$ cat config.mk
export PLATFORM = asap7
export DESIGN_NAME = pwm_multi_flat
export DESIGN_NICKNAME = d
export VERILOG_FILES = /design/src/rtl/pwm_multi_if.sv /design/src/rtl/pwm_multi.sv /design/src/flat_wrapper.sv
export SDC_FILE = /design/constraint.sdc
export NUM_CORES = 1
export LEC_CHECK = 0
export BUFFER_PORTS_ARGS = -buffer_cell BUFx2_ASAP7_75t_R
export CAP_MARGIN = 5
export CORE_MARGIN = 2.5
export CORE_UTILIZATION = 40
export CORNER = TC
export DETAILED_ROUTE_END_ITERATION = 8
export SLEW_MARGIN = 30
export SYNTH_ARGS = -nofsm -noshare
export SYNTH_HDL_FRONTEND = slang
export SYNTH_SLANG_ARGS = --single-unit
$ cat constraint.sdc
# times in ps, capacitances in fF
create_clock -name clk -period 391 [get_ports clk]
set_input_delay 78.2 -clock clk [delete_from_list [all_inputs] [get_ports clk]]
set_output_delay 78.2 -clock clk [all_outputs]
set_load 0.5 [all_outputs]
$ cat src/rtl/pwm_multi_if.sv
// pwm_multi_if: control/status bundle for the multi-channel PWM block.
// The master side drives enable, resolution, mode and duty writes; the
// slave side (pwm_multi) returns the PWM outputs and the period marker.
interface pwm_multi_if #(
    parameter int CHANNELS = 4,
    parameter int WIDTH    = 8
);
    localparam int BW = $clog2(WIDTH + 1);
    localparam int CW = (CHANNELS > 1) ? $clog2(CHANNELS) : 1;

    logic                ena;
    logic [BW-1:0]       bits;
    logic                center;
    logic                wr_en;
    logic [CW-1:0]       wr_ch;
    logic [WIDTH-1:0]    wr_duty;
    logic [CHANNELS-1:0] pwm_out;
    logic                period_start;

    modport master (
        output ena, bits, center, wr_en, wr_ch, wr_duty,
        input  pwm_out, period_start
    );

    modport slave (
        input  ena, bits, center, wr_en, wr_ch, wr_duty,
        output pwm_out, period_start
    );
endinterface

$ cat src/rtl/pwm_multi.sv
// pwm_multi: CHANNELS independent PWM outputs sharing one period counter.
// Run-time resolution (clamped to 1..WIDTH bits), double-buffered duty
// registers that swap only at a period boundary, registered outputs.
// Optional feature macro: PWM_CENTER_EN enables center-aligned up/down
// counting via the center input; without it the block is edge mode only.
module pwm_multi #(
    parameter int CHANNELS = 4,
    parameter int WIDTH    = 8
) (
    input  logic       clk,
    input  logic       rst_n,
    pwm_multi_if.slave bus
);
    localparam int BW = $clog2(WIDTH + 1);

    // Effective resolution: 0 and 1 both mean 1 bit, anything above WIDTH is WIDTH.
    logic [BW-1:0] eff_bits;

    // Resolution clamp.
    always_comb begin
        if (bus.bits <= BW'(1)) begin
            eff_bits = BW'(1);
        end else if (bus.bits > BW'(WIDTH)) begin
            eff_bits = BW'(WIDTH);
        end else begin
            eff_bits = bus.bits;
        end
    end

    // Top count value M = 2^eff_bits - 1; span needs one extra bit for eff_bits == WIDTH.
    logic [WIDTH:0]   span;
    logic [WIDTH-1:0] cnt_max;
    assign span    = {{WIDTH{1'b0}}, 1'b1} << eff_bits;
    assign cnt_max = WIDTH'(span - 1'b1);

    // Configuration word compared against its registered copy to detect a change.
`ifdef PWM_CENTER_EN
    localparam int CFGW = BW + 1;
    logic [CFGW-1:0] cfg_next;
    assign cfg_next = {bus.center, eff_bits};
`else
    localparam int CFGW = BW;
    logic [CFGW-1:0] cfg_next;
    assign cfg_next = eff_bits;
    // The mode input has no function in the edge-only build.
    logic unused_center;
    assign unused_center = bus.center;
`endif

    logic [CFGW-1:0]     cfg_q_reg;
    logic [WIDTH-1:0]    cnt_reg;
    logic [WIDTH-1:0]    cnt_next;
    logic                period_start_reg;
    logic                dir_up;
    logic                reconfig;
    logic                boundary;
    logic                load_act;
    logic                wr_valid;
    logic [CHANNELS-1:0] pwm_bits;

    assign reconfig = (cfg_next != cfg_q_reg);
    // A boundary is the first upward cycle at cnt == 0.
    assign boundary = (cnt_reg == '0) && dir_up;
    // A reconfiguration suppresses the active-duty swap; it happens at the next boundary instead.
    assign load_act = bus.ena && !reconfig && boundary;
    assign wr_valid = bus.wr_en && (int'(bus.wr_ch) < CHANNELS);

`ifdef PWM_CENTER_EN
    typedef enum logic {
        DIR_DOWN = 1'b0,
        DIR_UP   = 1'b1
    } dir_t;

    dir_t dir_reg;
    dir_t dir_next;
    logic center_mode;

    assign center_mode = cfg_q_reg[BW];
    assign dir_up      = (dir_reg == DIR_UP);

    // Next count and direction: the ends (0 and M) each repeat once while dir flips.
    always_comb begin
        cnt_next = cnt_reg;
        dir_next = dir_reg;
        if (reconfig) begin
            cnt_next = '0;
            dir_next = DIR_UP;
        end else if (bus.ena) begin
            if (!center_mode) begin
                cnt_next = (cnt_reg == cnt_max) ? '0 : cnt_reg + 1'b1;
            end else if (dir_reg == DIR_UP) begin
                if (cnt_reg == cnt_max) begin
                    dir_next = DIR_DOWN;
                end else begin
                    cnt_next = cnt_reg + 1'b1;
                end
            end else begin
                if (cnt_reg == '0) begin
                    dir_next = DIR_UP;
                end else begin
                    cnt_next = cnt_reg - 1'b1;
                end
            end
        end
    end

    // Direction state register.
    always_ff @(posedge clk) begin
        if (!rst_n) begin
            dir_reg <= DIR_UP;
        end else begin
            dir_reg <= dir_next;
        end
    end
`else
    assign dir_up = 1'b1;

    // Next count: sawtooth 0..M, restart on reconfiguration, hold while disabled.
    always_comb begin
        cnt_next = cnt_reg;
        if (reconfig) begin
            cnt_next = '0;
        end else if (bus.ena) begin
            cnt_next = (cnt_reg == cnt_max) ? '0 : cnt_reg + 1'b1;
        end
    end
`endif

    // Shared counter register.
    always_ff @(posedge clk) begin
        if (!rst_n) begin
            cnt_reg <= '0;
        end else begin
            cnt_reg <= cnt_next;
        end
    end

    // Configuration snapshot and period marker; reset captures the live config so release is not a restart.
    always_ff @(posedge clk) begin
        cfg_q_reg <= cfg_next;
        if (!rst_n || reconfig || !bus.ena) begin
            period_start_reg <= 1'b0;
        end else begin
            period_start_reg <= boundary;
        end
    end

    genvar gi;
    generate
        for (gi = 0; gi < CHANNELS; gi++) begin : g_ch
            logic [WIDTH-1:0] sh_reg;
            logic [WIDTH-1:0] act_reg;
            logic             pwm_reg;
            logic             wr_hit;

            assign wr_hit = wr_valid && (int'(bus.wr_ch) == gi);

            // Shadow duty: written any time, even while disabled.
            always_ff @(posedge clk) begin
                if (!rst_n) begin
                    sh_reg <= '0;
                end else if (wr_hit) begin
                    sh_reg <= bus.wr_duty;
                end
            end

            // Active duty: swapped in at a boundary, with a same-cycle write passing straight through.
            always_ff @(posedge clk) begin
                if (!rst_n) begin
                    act_reg <= '0;
                end else if (load_act) begin
                    act_reg <= wr_hit ? bus.wr_duty : sh_reg;
                end
            end

            // Full-width compare of the current count against the active duty.
            always_ff @(posedge clk) begin
                if (!rst_n || reconfig) begin
                    pwm_reg <= 1'b0;
                end else begin
                    pwm_reg <= bus.ena && (cnt_reg < act_reg);
                end
            end

            assign pwm_bits[gi] = pwm_reg;
        end
    endgenerate

    assign bus.pwm_out      = pwm_bits;
    assign bus.period_start = period_start_reg;
endmodule

$ cat src/flat_wrapper.sv
// flat-port wrapper written by rule: the top's interface ports become plain ports
module pwm_multi_flat 
#(
    parameter int CHANNELS = 4,
    parameter int WIDTH    = 8
)
  (clk, rst_n, bus_ena, bus_bits, bus_center, bus_wr_en, bus_wr_ch, bus_wr_duty, bus_pwm_out, bus_period_start);
  pwm_multi_if #(.CHANNELS(CHANNELS), .WIDTH(WIDTH)) bus_i ();
  input  logic clk;
  input  logic rst_n;
  input wire logic [$bits(bus_i.ena)-1:0] bus_ena;
  input wire logic [$bits(bus_i.bits)-1:0] bus_bits;
  input wire logic [$bits(bus_i.center)-1:0] bus_center;
  input wire logic [$bits(bus_i.wr_en)-1:0] bus_wr_en;
  input wire logic [$bits(bus_i.wr_ch)-1:0] bus_wr_ch;
  input wire logic [$bits(bus_i.wr_duty)-1:0] bus_wr_duty;
  output wire logic [$bits(bus_i.pwm_out)-1:0] bus_pwm_out;
  output wire logic [$bits(bus_i.period_start)-1:0] bus_period_start;
  assign bus_i.ena = bus_ena;
  assign bus_i.bits = bus_bits;
  assign bus_i.center = bus_center;
  assign bus_i.wr_en = bus_wr_en;
  assign bus_i.wr_ch = bus_wr_ch;
  assign bus_i.wr_duty = bus_wr_duty;
  assign bus_pwm_out = bus_i.pwm_out;
  assign bus_period_start = bus_i.period_start;
  pwm_multi #(.CHANNELS(CHANNELS), .WIDTH(WIDTH)) u_core (.clk(clk), .rst_n(rst_n), .bus(bus_i));
endmodule
## After elaboration in Yosys (flattened, before gate mapping)

Index checks and enable logic that the tools add are counted.

- Bits in registers: 81
- Logic and storage cells: 55

- Add/sub/neg operators: 2
- Order comparisons: 6
- Equality and inequality tests: 5
- Shifts and indexed selects: 1
- Mux-type cells: 7
- Bitwise operators: 1
- Reductions and logical operators: 18

Operators with widths:

| kind | number |
|---|---|
| 2-to-1 mux 8 bit | 5 |
| < comparator 8 bit | 4 |
| logical AND 1 bit | 10 |
| adder 8 x 1 -> 8 bit (second input constant) | 1 |
| == test 8 bit | 1 |
| zero test 8 bit | 1 |
| 2-to-1 mux 4 bit | 2 |
| << shifter 1 x 4 -> 8 bit (first input constant) | 1 |
| subtractor 8 x 1 -> 8 bit (second input constant) | 1 |
| == test 2 bit (second input constant) | 2 |
| > comparator 4 bit (second input constant) | 1 |
| <= comparator 4 x 1 -> 1 bit (second input constant) | 1 |
| != test 4 bit | 1 |
| zero test 1 bit | 3 |
| == test 2 x 1 -> 1 bit (second input constant) | 1 |
| zero test 2 bit | 1 |
| logical OR 1 bit | 2 |
| OR reduction 2 bit | 1 |
| NOT 1 bit | 1 |

## Logic depth before layout (Yosys ltp)

Gate-level depths: netlist (run 1).

- Depth in word-level cells: 7
- Gate-level depth with buffers: 8
- Depth with buffers taken out: 5

## Worst setup path after synthesis (run 1)

OpenSTA, ideal clock, no wires.

- Kind: input -> register
- From: in bus_bits[3]
- To: reg u_core.g_ch[0].pwm_reg
- Library setup time: 20.1 ps
- Arrival time: 265.2 ps
- Path slack: 105.7 ps
- Stages on the path: 6
- Cells stage by stage: BUFx3 INVx2 OR4x1 AOI221x1 AND2x2 OA211x2

- Word-level cells in the longest chain between the ends: 5
- Elaborated cells between the ends (all ways): 6
- Classes of those cells: 2 x order compare; 1 x eq/ne; 2 x mux; 1 x reduce/logical

Ends and longest elaborated chain:

| what | line | text |
|---|---|---|
| start: declaration | flat_wrapper.sv:12 | `input wire logic [$bits(bus_i.bits)-1:0] bus_bits;` |
| > comparator 4 bit | pwm_multi.sv:23 | `end else if (bus.bits > BW'(WIDTH)) begin` |
| 2-to-1 mux 4 bit | pwm_multi.sv:23 |  |
| 2-to-1 mux 4 bit * | pwm_multi.sv:21 | `if (bus.bits <= BW'(1)) begin` |
| != test 4 bit * | pwm_multi.sv:61 | `assign reconfig = (cfg_next != cfg_q_reg);` |
| logical OR 1 bit * | pwm_multi.sv:178 | `if (!rst_n \|\| reconfig) begin` |
| end signal: assignment | pwm_multi.sv:181 | `pwm_reg <= bus.ena && (cnt_reg < act_reg);` |
| end: declaration | pwm_multi.sv:153 | `logic pwm_reg;` |

Every way passes the cells marked *; elsewhere a longest branch is shown, timed or not.
A chain may end at the register's enable or synchronous reset.

## Worst setup path in the final report (run 1)

- From: reg u_core.cnt_reg[3]
- To: reg u_core.g_ch[2].act_reg[7]

- Word-level cells in the longest chain between the ends: 2

Ends and longest elaborated chain:

| what | line | text |
|---|---|---|
| start: declaration | pwm_multi.sv:51 | `logic [WIDTH-1:0] cnt_reg;` |
| start signal: assignment | pwm_multi.sv:134 | `cnt_reg <= cnt_next;` |
| zero test 8 bit | pwm_multi.sv:63 | `assign boundary = (cnt_reg == '0) && dir_up;` |
| logical AND 1 bit | pwm_multi.sv:65 | `assign load_act = bus.ena && !reconfig && boundary;` |
| end signal: assignment | pwm_multi.sv:172 | `act_reg <= wr_hit ? bus.wr_duty : sh_reg;` |
| end: declaration | pwm_multi.sv:152 | `logic [WIDTH-1:0] act_reg;` |

No other way between the ends.

==> results of run 1 <==
[final timing paths]
check,from,endpoint,slack [ps],cells past startpoint
max,u_core.cnt_reg[3],u_core.g_ch[2].act_reg[7],81,5
min,bus_bits[3],u_core.cfg_q_reg[3],29,1
max reg2reg,u_core.cnt_reg[3],u_core.g_ch[2].act_reg[7],81,5
min reg2reg,u_core.cnt_reg[4],u_core.bus.period_start,76,2
[layer usage]
layer	vias up	GRT usage, %	wire (um)
M1	1461	-	-
M2	2012	10.79	487
M3	151	8.051	491
M4	16	1.664	85
M5	0	1.456	23
M6	0	0	0
M7	-	0	0
[power breakdown]
part,switching [uW],internal (uW),total (uW)
sequential,3.49,253,256
clock,81.1,75.5,157
combinational,22.7,19.7,42.4
[cell usage after synthesis (3+ instances only)]
cell      count
AO22x1        4
OR2x2         7
DFFHQNx1     81
XNOR2x1       3
OA211x2      50
XNOR2x2      15
AO21x2       30
BUFx6f        5
NAND2x1      36
OA21x2        6
AO221x1       4
AOI22x1       5
AOI221x1      4
BUFx2        53
AND3x1       38
AO21x1        6
INVx1        58
OAI21x1       3
AND2x2       12
BUFx3         9
MAJx2         5
OR4x1         4
OR3x1        11
[cells by family after synthesis]
| kind of cell | Yosys count | share of synthesized area, % |
|---|---|---|
| flip-flops | 81 | 39.83 |
| AO/OA/AOI/OAI | 117 | 23.33 |
| XOR/XNOR | 19 | 5.213 |
| AND/OR/NAND/NOR | 113 | 17.06 |
| adder cells (fa/ha/maj) | 5 | 1.106 |
| buffers and inverters | 126 | 13.45 |
[area by class of cell]
type                       instances  area (um^2)  area share [%]
timing repair buffer              27        2.100           3.482
clock buffer                      14        1.633           2.709
sequential                        81        23.62           39.18
multi-input combinational        254        27.70           45.95
tap                               88        2.566           4.256
clock inverter                     1      0.07290          0.1209
inverter                          59        2.595           4.305
[per-stage QoR]
stage               instances  total power [uW]  hold slack [ps]
floorplan                 461             308.8            67.59
global placement          509             309.1            75.56
detailed placement        509             309.4            75.48
CTS                       524             458.1            26.93
global route              524             468.5            24.12
finish                    524             455.5            29.48
==> flow_summary.yaml, run 1 <==
status:
  status: "complete, no violations"
placement:
  io_buffers: 22
  placed_cell_area_um2: 58.58
  pre_cts_slack_ps: 56.96
  place_hpwl_um: 758.7
  gp_congestion: 0.5476
clock_tree:
  ctsHoldBuffers: 0
  cts_num_sinks: 81
  clk_latency_ps: 64
  clk_pin_slew_ps: 25
  cts_tree: "done"
  post_cts_resized: 0
  cts_buffers: 9
  root_buffer: "BUFx4"
  h-tree-depth: 3
  clk_path_buf_depth: 2
  postCtsSetupBuffers: 0
finish:
  syn2layout_area_growth_pct: 1.672
  final_common_cell: "DFFHQNx1"
  final_cell_mix: "DFFHQNx1, INVx1, OA211x2"
  drive_gt1_share_pct: 39.22
  utilization_pct: 41.95
  fin_area_um2: 60.29
  fillerInstances: 699
  final_nets: 451
  antenna_cells: 0
global_route:
  grt_max_degree: 51
  grt_pass1_vias: 3349
  grt_pass1_wl_um: 1711
  grt.total_usage_pct: 4.512
  grt.overflow.total: 0
routing:
  drtIter0Drc: 156
  drt_wl_total_um: 1087
  drtPass1Iterations: 2
  vias: 3640
  ant_nets: 0
  routedWlPerCell_um: 2.074
  vias_per_cell: 6.947
  drc: 0
worst_setup_path:
  path_buf_inv: 0
  cp.arrival_ps: 370
  cp_slowest_cell: "DFFHQNx1"
  cpLargestDelayFamily: "simple AND/OR/NAND/NOR gates"
  path_class: "flop to flop"
  critPathCaptureType: "flop"
  critPathMaxFanout: 32
  slowest_delay_ps: 88
  start_kind: "flop"
  worstPathRequired_ps: 450
  cp_cell_sequence: "AND4x1 > NAND3x1 > AO221x2 > AND3x1 > AO21x2"
synthesis:
  syn_area_um2: 59.30
  async_flop_share_pct: 0
  yosysUniqueCellTypes: 33
  syn_avg_cell_area_um2: 0.1286
  ys.flop_type: "DFFHQNx1"
  synthCells: 461
  synth_fp_nets: 480
  ys_ff_latch: 81
  ys_seq_area_share_pct: 39.83
  ys_warn_count: 1
  yosysTopAreaCell: "DFFHQNx1"
  synthTopCellsByArea: "DFFHQNx1, OA211x2, BUFx2, AND3x1, NAND2x1"
  synth_top_area_share_pct: 39.83
timing:
  max_freq_mhz: 3222
  slew_violations: 0
  slew-limit-headroom_pct: 52.29
  setup_violations: 0
  fin_skew_ps: 4.061
  worst_pin_slew_ps: 152.7
  finalWorstSetupSlack_ps: 80.63
  tns_ps: 0
  rsz0062_at_grt: "false"
  fin_crit_sh_pct: 79.38
  hold_viol: 0
  post-route-min-period_ps: 310.4
floorplan:
  die_h_um: 17.18
  pin_count: 24
  dieArea_um2: 295.0
  row_count: 44
  die_w_um: 17.18
  initial_core_util_pct: 41.26
  core_region_area_um2: 143.7
power_and_ir_drop:
  power.density_mw_per_mm2: 7556
  ir_drop_mv: 1.638
  leakage_uw: 0.05702
flow_run:
  maxCapViolCount: 0
min_path:
  hp-class: "primary input to flop"
(Power assumes the default switching activity.)
==> inputs of run 2 (changes only) <==
==> constraint.sdc (replaced) <==
# times in ps, capacitances in fF
create_clock -name clk -period 280 [get_ports clk]
set_input_delay 56 -clock clk [delete_from_list [all_inputs] [get_ports clk]]
set_output_delay 56 -clock clk [all_outputs]
set_load 0.5 [all_outputs]
==> flow_summary.yaml, run 2 (synthesis gave the netlist of run 1 again) <==
clock_tree:
  postCtsSetupBuffers: 0
  cts_tree: "done"
  clk_latency_ps: 64
  h-tree-depth: 3
  clk_pin_slew_ps: 25
  cts_num_sinks: 81
  clk_path_buf_depth: 2
  root_buffer: "BUFx4"
  cts_buffers: 9
  post_cts_resized: 0
finish:
  syn2layout_area_growth_pct: 4.795
  utilization_pct: 43.24
  antenna_cells: 0
  fin_cells: 544
  final_common_cell: "DFFHQNx1"
  final_nets: 471
  final_cell_mix: "DFFHQNx1, INVx1, OA211x2"
  fin_area_um2: 62.14
  fillerInstances: 695
  drive_gt1_share_pct: 41.89
placement:
  gp_congestion: 0.5154
  place_hpwl_um: 793.1
  io_buffers: 22
  placed_cell_area_um2: 60.36
  dp.cells: 528
timing:
  max_freq_mhz: 3795
  worst_pin_slew_ps: 68.37
  setup_violations: 0
  fin_crit_sh_pct: 94.10
  tns_ps: 0
  slew-limit-headroom_pct: 78.63
  hold_viol: 0
  post-route-min-period_ps: 263.5
  fin_skew_ps: 4.222
  slew_violations: 0
  rsz0062_at_grt: "false"
worst_setup_path:
  worstPathRequired_ps: 340
  rr_worst_depth: 6
  critPathCaptureType: "flop"
  r2r-start: "u_core.cnt_reg[7]"
  r2r_slack_ps: 17
  cp.arrival_ps: 323
  critPathMaxFanout: 17
  path_class: "flop to flop"
  start_kind: "flop"
  reg2reg_to: "u_core.g_ch[3].act_reg[5]"
routing:
  drtIter0Drc: 97
  vias_per_cell: 6.750
  drt_wl_total_um: 1067
  ant_nets: 0
  drtPass1Iterations: 2
  routed-wl-m3_um: 488
  vias: 3672
  route.m4.wl_um: 81
  m2_length_um: 479
  drc: 0
  routedWlPerCell_um: 1.961
min_path:
  hold_path_end: "u_core.cfg_q_reg[3]"
  min_path_cells: 2
  worstHoldStart: "bus_bits[3]"
  hp-class: "primary input to flop"
floorplan:
  die_w_um: 17.18
  core_region_area_um2: 143.7
  initial_core_util_pct: 41.26
  dieArea_um2: 295.0
  pin_count: 24
  die_h_um: 17.18
  row_count: 44
status:
  status: "complete, no violations"
global_route:
  grt_max_degree: 48
  grt_pass1_wl_um: 1715
  grt.total_usage_pct: 4.458
  grt_pass1_vias: 3424
  grt.overflow.total: 0
power_and_ir_drop:
  leakage_uw: 0.06069
  power_uw: 641.3
  ir_drop_mv: 2.890
  power.density_mw_per_mm2: 10320
flow_run:
  maxCapViolCount: 0
## run 2: cell count changes in the layout (fill, tap and decap cells not counted)
cell / delta
BUFx3: +17
BUFx2: +1
BUFx6f: +2
## run 2: routing by layer
metal | vias up | part of all wire, % | GRT usage, %
M2 | 2008 | 45 | 10.60
M1 | 1501 | - | -
M4 | 15 | 7.6 | 1.559
M7 | - | 0 | 0
M6 | 0 | 0 | 0
M3 | 148 | 46 | 8.171
M5 | 0 | 1.7 | 1.321
## run 2: cell type report
type | instances | area (um^2) | share of cell area, %
clock buffer | 14 | 1.633 | 2.628
clock inverter | 1 | 0.07290 | 0.1173
inverter | 59 | 2.595 | 4.176
multi-input combinational | 254 | 27.70 | 44.58
sequential | 81 | 23.62 | 38.01
tap | 88 | 2.566 | 4.130
timing repair buffer | 47 | 3.951 | 6.359
## run 2: how the worst max path moves through the flow
stage                                      to  slack (ps)                 from  depth (start not counted)
CTS                 u_core.g_ch[0].act_reg[7]          18    u_core.cnt_reg[7]                          6
global route        u_core.g_ch[1].act_reg[7]           9  u_core.cfg_q_reg[1]                          6
detailed placement  u_core.g_ch[0].act_reg[7]           3          bus_bits[1]                          7
finish              u_core.g_ch[3].act_reg[5]          17    u_core.cnt_reg[7]                          6
global placement    u_core.g_ch[1].act_reg[6]           4          bus_bits[1]                          7
floorplan              u_core.g_ch[0].pwm_reg          17          bus_bits[3]                          6
## run 2: per-stage QoR
stage | hold WS (ps) | setup slack (ps)
floorplan | 45.39 | 16.86
global placement | 71.56 | 3.546
detailed placement | 71.53 | 3.313
CTS | 17.26 | 18.05
global route | 15.06 | 8.521
finish | 18.42 | 16.52
## run 2: what timing repair did
action | 4_1_cts | 5_1_grt
hold endpoints to repair | 1 | 0
endpoints found under the setup margin | 0 | 0
hold buffers | 1 | 0
## run 2: worst max-delay path: stages, from the launching register on
cell and delay (ps):
DFFHQNx1 80, AND3x1 40, NAND3x1 16, AO221x2 45, BUFx6f 27, AND3x1 21
AO21x2 24
## run 2: report_power, final
part / internal [uW] / switching [uW]
registers: 353 / 4.90
logic: 30.4 / 32.2
clock network: 106 / 115
total: 489 / 152
==> inputs of run 3 (changes only) <==
--- a/config.mk
+++ b/config.mk
@@ -5,6 +5,7 @@
 export SDC_FILE = /design/constraint.sdc
 export NUM_CORES = 1
 export LEC_CHECK = 0
+export ABC_AREA = 1
 export BUFFER_PORTS_ARGS = -buffer_cell BUFx2_ASAP7_75t_R
 export CAP_MARGIN = 5
 export CORE_MARGIN = 2.5
==> flow_summary.yaml, run 3 <==
min_path:
  hold_path_end: "u_core.cfg_q_reg[2]"
  worstHoldStart: "bus_bits[2]"
  min_path_cells: 3
  hp-class: "primary input to flop"
timing:
  hold_viol: 0
  fin_crit_sh_pct: 91.69
  worst_pin_slew_ps: 141.1
  setup_violations: 0
  rsz0062_at_grt: "false"
  fin_skew_ps: 4.533
  max_freq_mhz: 3895
  tns_ps: 0
  post-route-min-period_ps: 256.7
  slew-limit-headroom_pct: 55.91
  slew_violations: 0
placement:
  place_hpwl_um: 875.9
  io_buffers: 22
  gp_congestion: 0.5246
global_route:
  grt.overflow.total: 0
  grt_pass1_vias: 3739
  grt_max_degree: 34
  grt_pass1_wl_um: 1850
  grt.total_usage_pct: 4.313
power_and_ir_drop:
  seqPwrFrac_pct: 50.4
  power.density_mw_per_mm2: 9343
  p_int_uw: 503.1
  pwr-share-comb_pct: 14.9
  swShare_pct: 28.70
  power.switching_uw: 202.5
  power_uw: 705.7
  ir_drop_mv: 3.208
  leakage_uw: 0.07058
  clock_power_share_pct: 34.8
floorplan:
  core_region_area_um2: 170.8
  pin_count: 24
  row_count: 48
  dieArea_um2: 332.3
  die_h_um: 18.23
  initial_core_util_pct: 40.99
  die_w_um: 18.23
worst_setup_path:
  r2r-start: "u_core.cnt_reg[7]"
  r2r_slack_ps: 23
  cpLargestDelayFamily: "simple AND/OR/NAND/NOR gates"
  worstPathRequired_ps: 330
  critPathMaxFanout: 33
  rr_worst_depth: 6
  crit_path_frequent_cell: "AND2x2"
  cp_cell_sequence: "AND2x2 > AND4x1 > AND2x2 > BUFx6f > NAND3x1 > AOI21x1"
  cp.arrival_ps: 307
  reg2reg_to: "u_core.g_ch[2].act_reg[6]"
  critPathCaptureType: "flop"
  cp_slowest_cell: "DFFHQNx1"
  slowest_delay_ps: 71
  start_kind: "flop"
  cp-startpoint: "u_core.cnt_reg[7]"
  path_buf_inv: 1
  path_class: "flop to flop"
synthesis:
  yosys-top-cells-count: "DFFHQNx1, NAND2x1, INVx1"
  synth_fp_nets: 550
  ys_seq_area_share_pct: 33.74
  async_flop_share_pct: 0
  synth_most_common_cell: "DFFHQNx1"
  ys_ff_latch: 81
  syn_area_um2: 70.00
  ys_warn_count: 1
  synth_top_area_share_pct: 33.74
  synthCells: 531
  yosysUniqueCellTypes: 33
  yosysTopAreaCell: "DFFHQNx1"
  synthTopCellsByArea: "DFFHQNx1, NAND3x1, NAND2x1, OAI21x1, AOI21x1"
  ys.flop_type: "DFFHQNx1"
  syn_avg_cell_area_um2: 0.1318
finish:
  final_cell_mix: "DFFHQNx1, NAND2x1, INVx1"
  syn2layout_area_growth_pct: 7.914
  antenna_cells: 0
  final_nets: 573
  drive_gt1_share_pct: 32.20
  regArea_um2: 23.62
  utilization_pct: 44.24
  fillerInstances: 823
  final_common_cell: "DFFHQNx1"
  multiInputGateArea_um2: 39.64
routing:
  vias_per_cell: 6.072
  route.m4.wl_um: 61
  routed-wl-m3_um: 533
  drtIter0Drc: 71
  drc: 0
  vias: 3977
  m2_length_um: 516
  ant_nets: 0
  drt_wl_total_um: 1123
  drtPass1Iterations: 3
  routedWlPerCell_um: 1.715
clock_tree:
  h-tree-depth: 3
  post_cts_resized: 0
  cts_num_sinks: 81
  clk_pin_slew_ps: 26
  postCtsSetupBuffers: 0
  cts_buffers: 9
  root_buffer: "BUFx4"
  cts_tree: "done"
  ctsHoldBuffers: 0
  clk_path_buf_depth: 2
  clk_latency_ps: 66
flow_run:
  maxCapViolCount: 0
status:
  status: "complete, no violations"
-- run 3: worst max-delay path by stage --
stage                                endpoint  slack [ps]  cells past startpoint
floorplan           u_core.g_ch[0].act_reg[5]           6                     10
global placement            u_core.cnt_reg[2]         -12                     10
detailed placement          u_core.cnt_reg[3]         -14                     10
CTS                 u_core.g_ch[2].act_reg[6]          22                      6
global route        u_core.g_ch[2].act_reg[6]           9                      6
finish              u_core.g_ch[2].act_reg[6]          23                      6
-- run 3: through the flow --
stage                     instance area (um^2)  worst slack, ps  hold WS (ps)  instances
after detailed placement                 73.13           -14.14         66.34        639
after floorplan                          70.00            5.713         45.39        531
after CTS                                75.54            22.28         13.63        655
final                                    75.54            23.27         17.39        655
after global routing                     75.54            9.162         13.14        655
after global placement                   73.13           -11.94         65.48        639
-- run 3: cells by family after synthesis --
kind of cell / count (synthesis) / share of synthesized area (%)
xor gates and xnor gates: 27 / 6.207
DFF: 81 / 33.74
buffers and inverters: 96 / 9.623
adders and majority gates: 12 / 2.250
AOI/OAI and AO/OA: 125 / 19.66
and+or+nand+nor: 190 / 28.51
-- run 3: layout make-up --
type	instances	area share, %
Inverter	55	3.416
Sequential cell	81	31.27
Clock buffer	11	1.949
Timing Repair Buffer	53	5.945
Multi-Input combinational cell	354	52.48
Clock inverter	5	1.235
Tap cell	96	3.706
-- run 3: worst reg2reg max path, stage by stage (launching register included) --
cell      delay, ps
DFFHQNx1         71
AND2x2           30
AND4x1           28
AND2x2           26
BUFx6f           46
NAND3x1          28
AOI21x1          14
-- run 3: metal layers --
layer,share of wire (%),track usage [%],vias up
M6,0,0,0
M4,5.4,1.894,12
M2,46,10.20,2135
M3,47,8.162,90
M5,0.98,0.7099,0
M1,-,-,1740
M7,0,0,-
-- run 3: power groups by stage --
stage | clock [uW] | sequential (uW) | combinational (uW)
6_report | 245 | 356 | 105
3_3_place_gp | 0 | 371 | 105
3_5_place_dp | 0 | 371 | 106
2_1_floorplan | 0 | 370 | 96.5
5_1_grt | 261 | 356 | 110
4_1_cts | 251 | 356 | 106
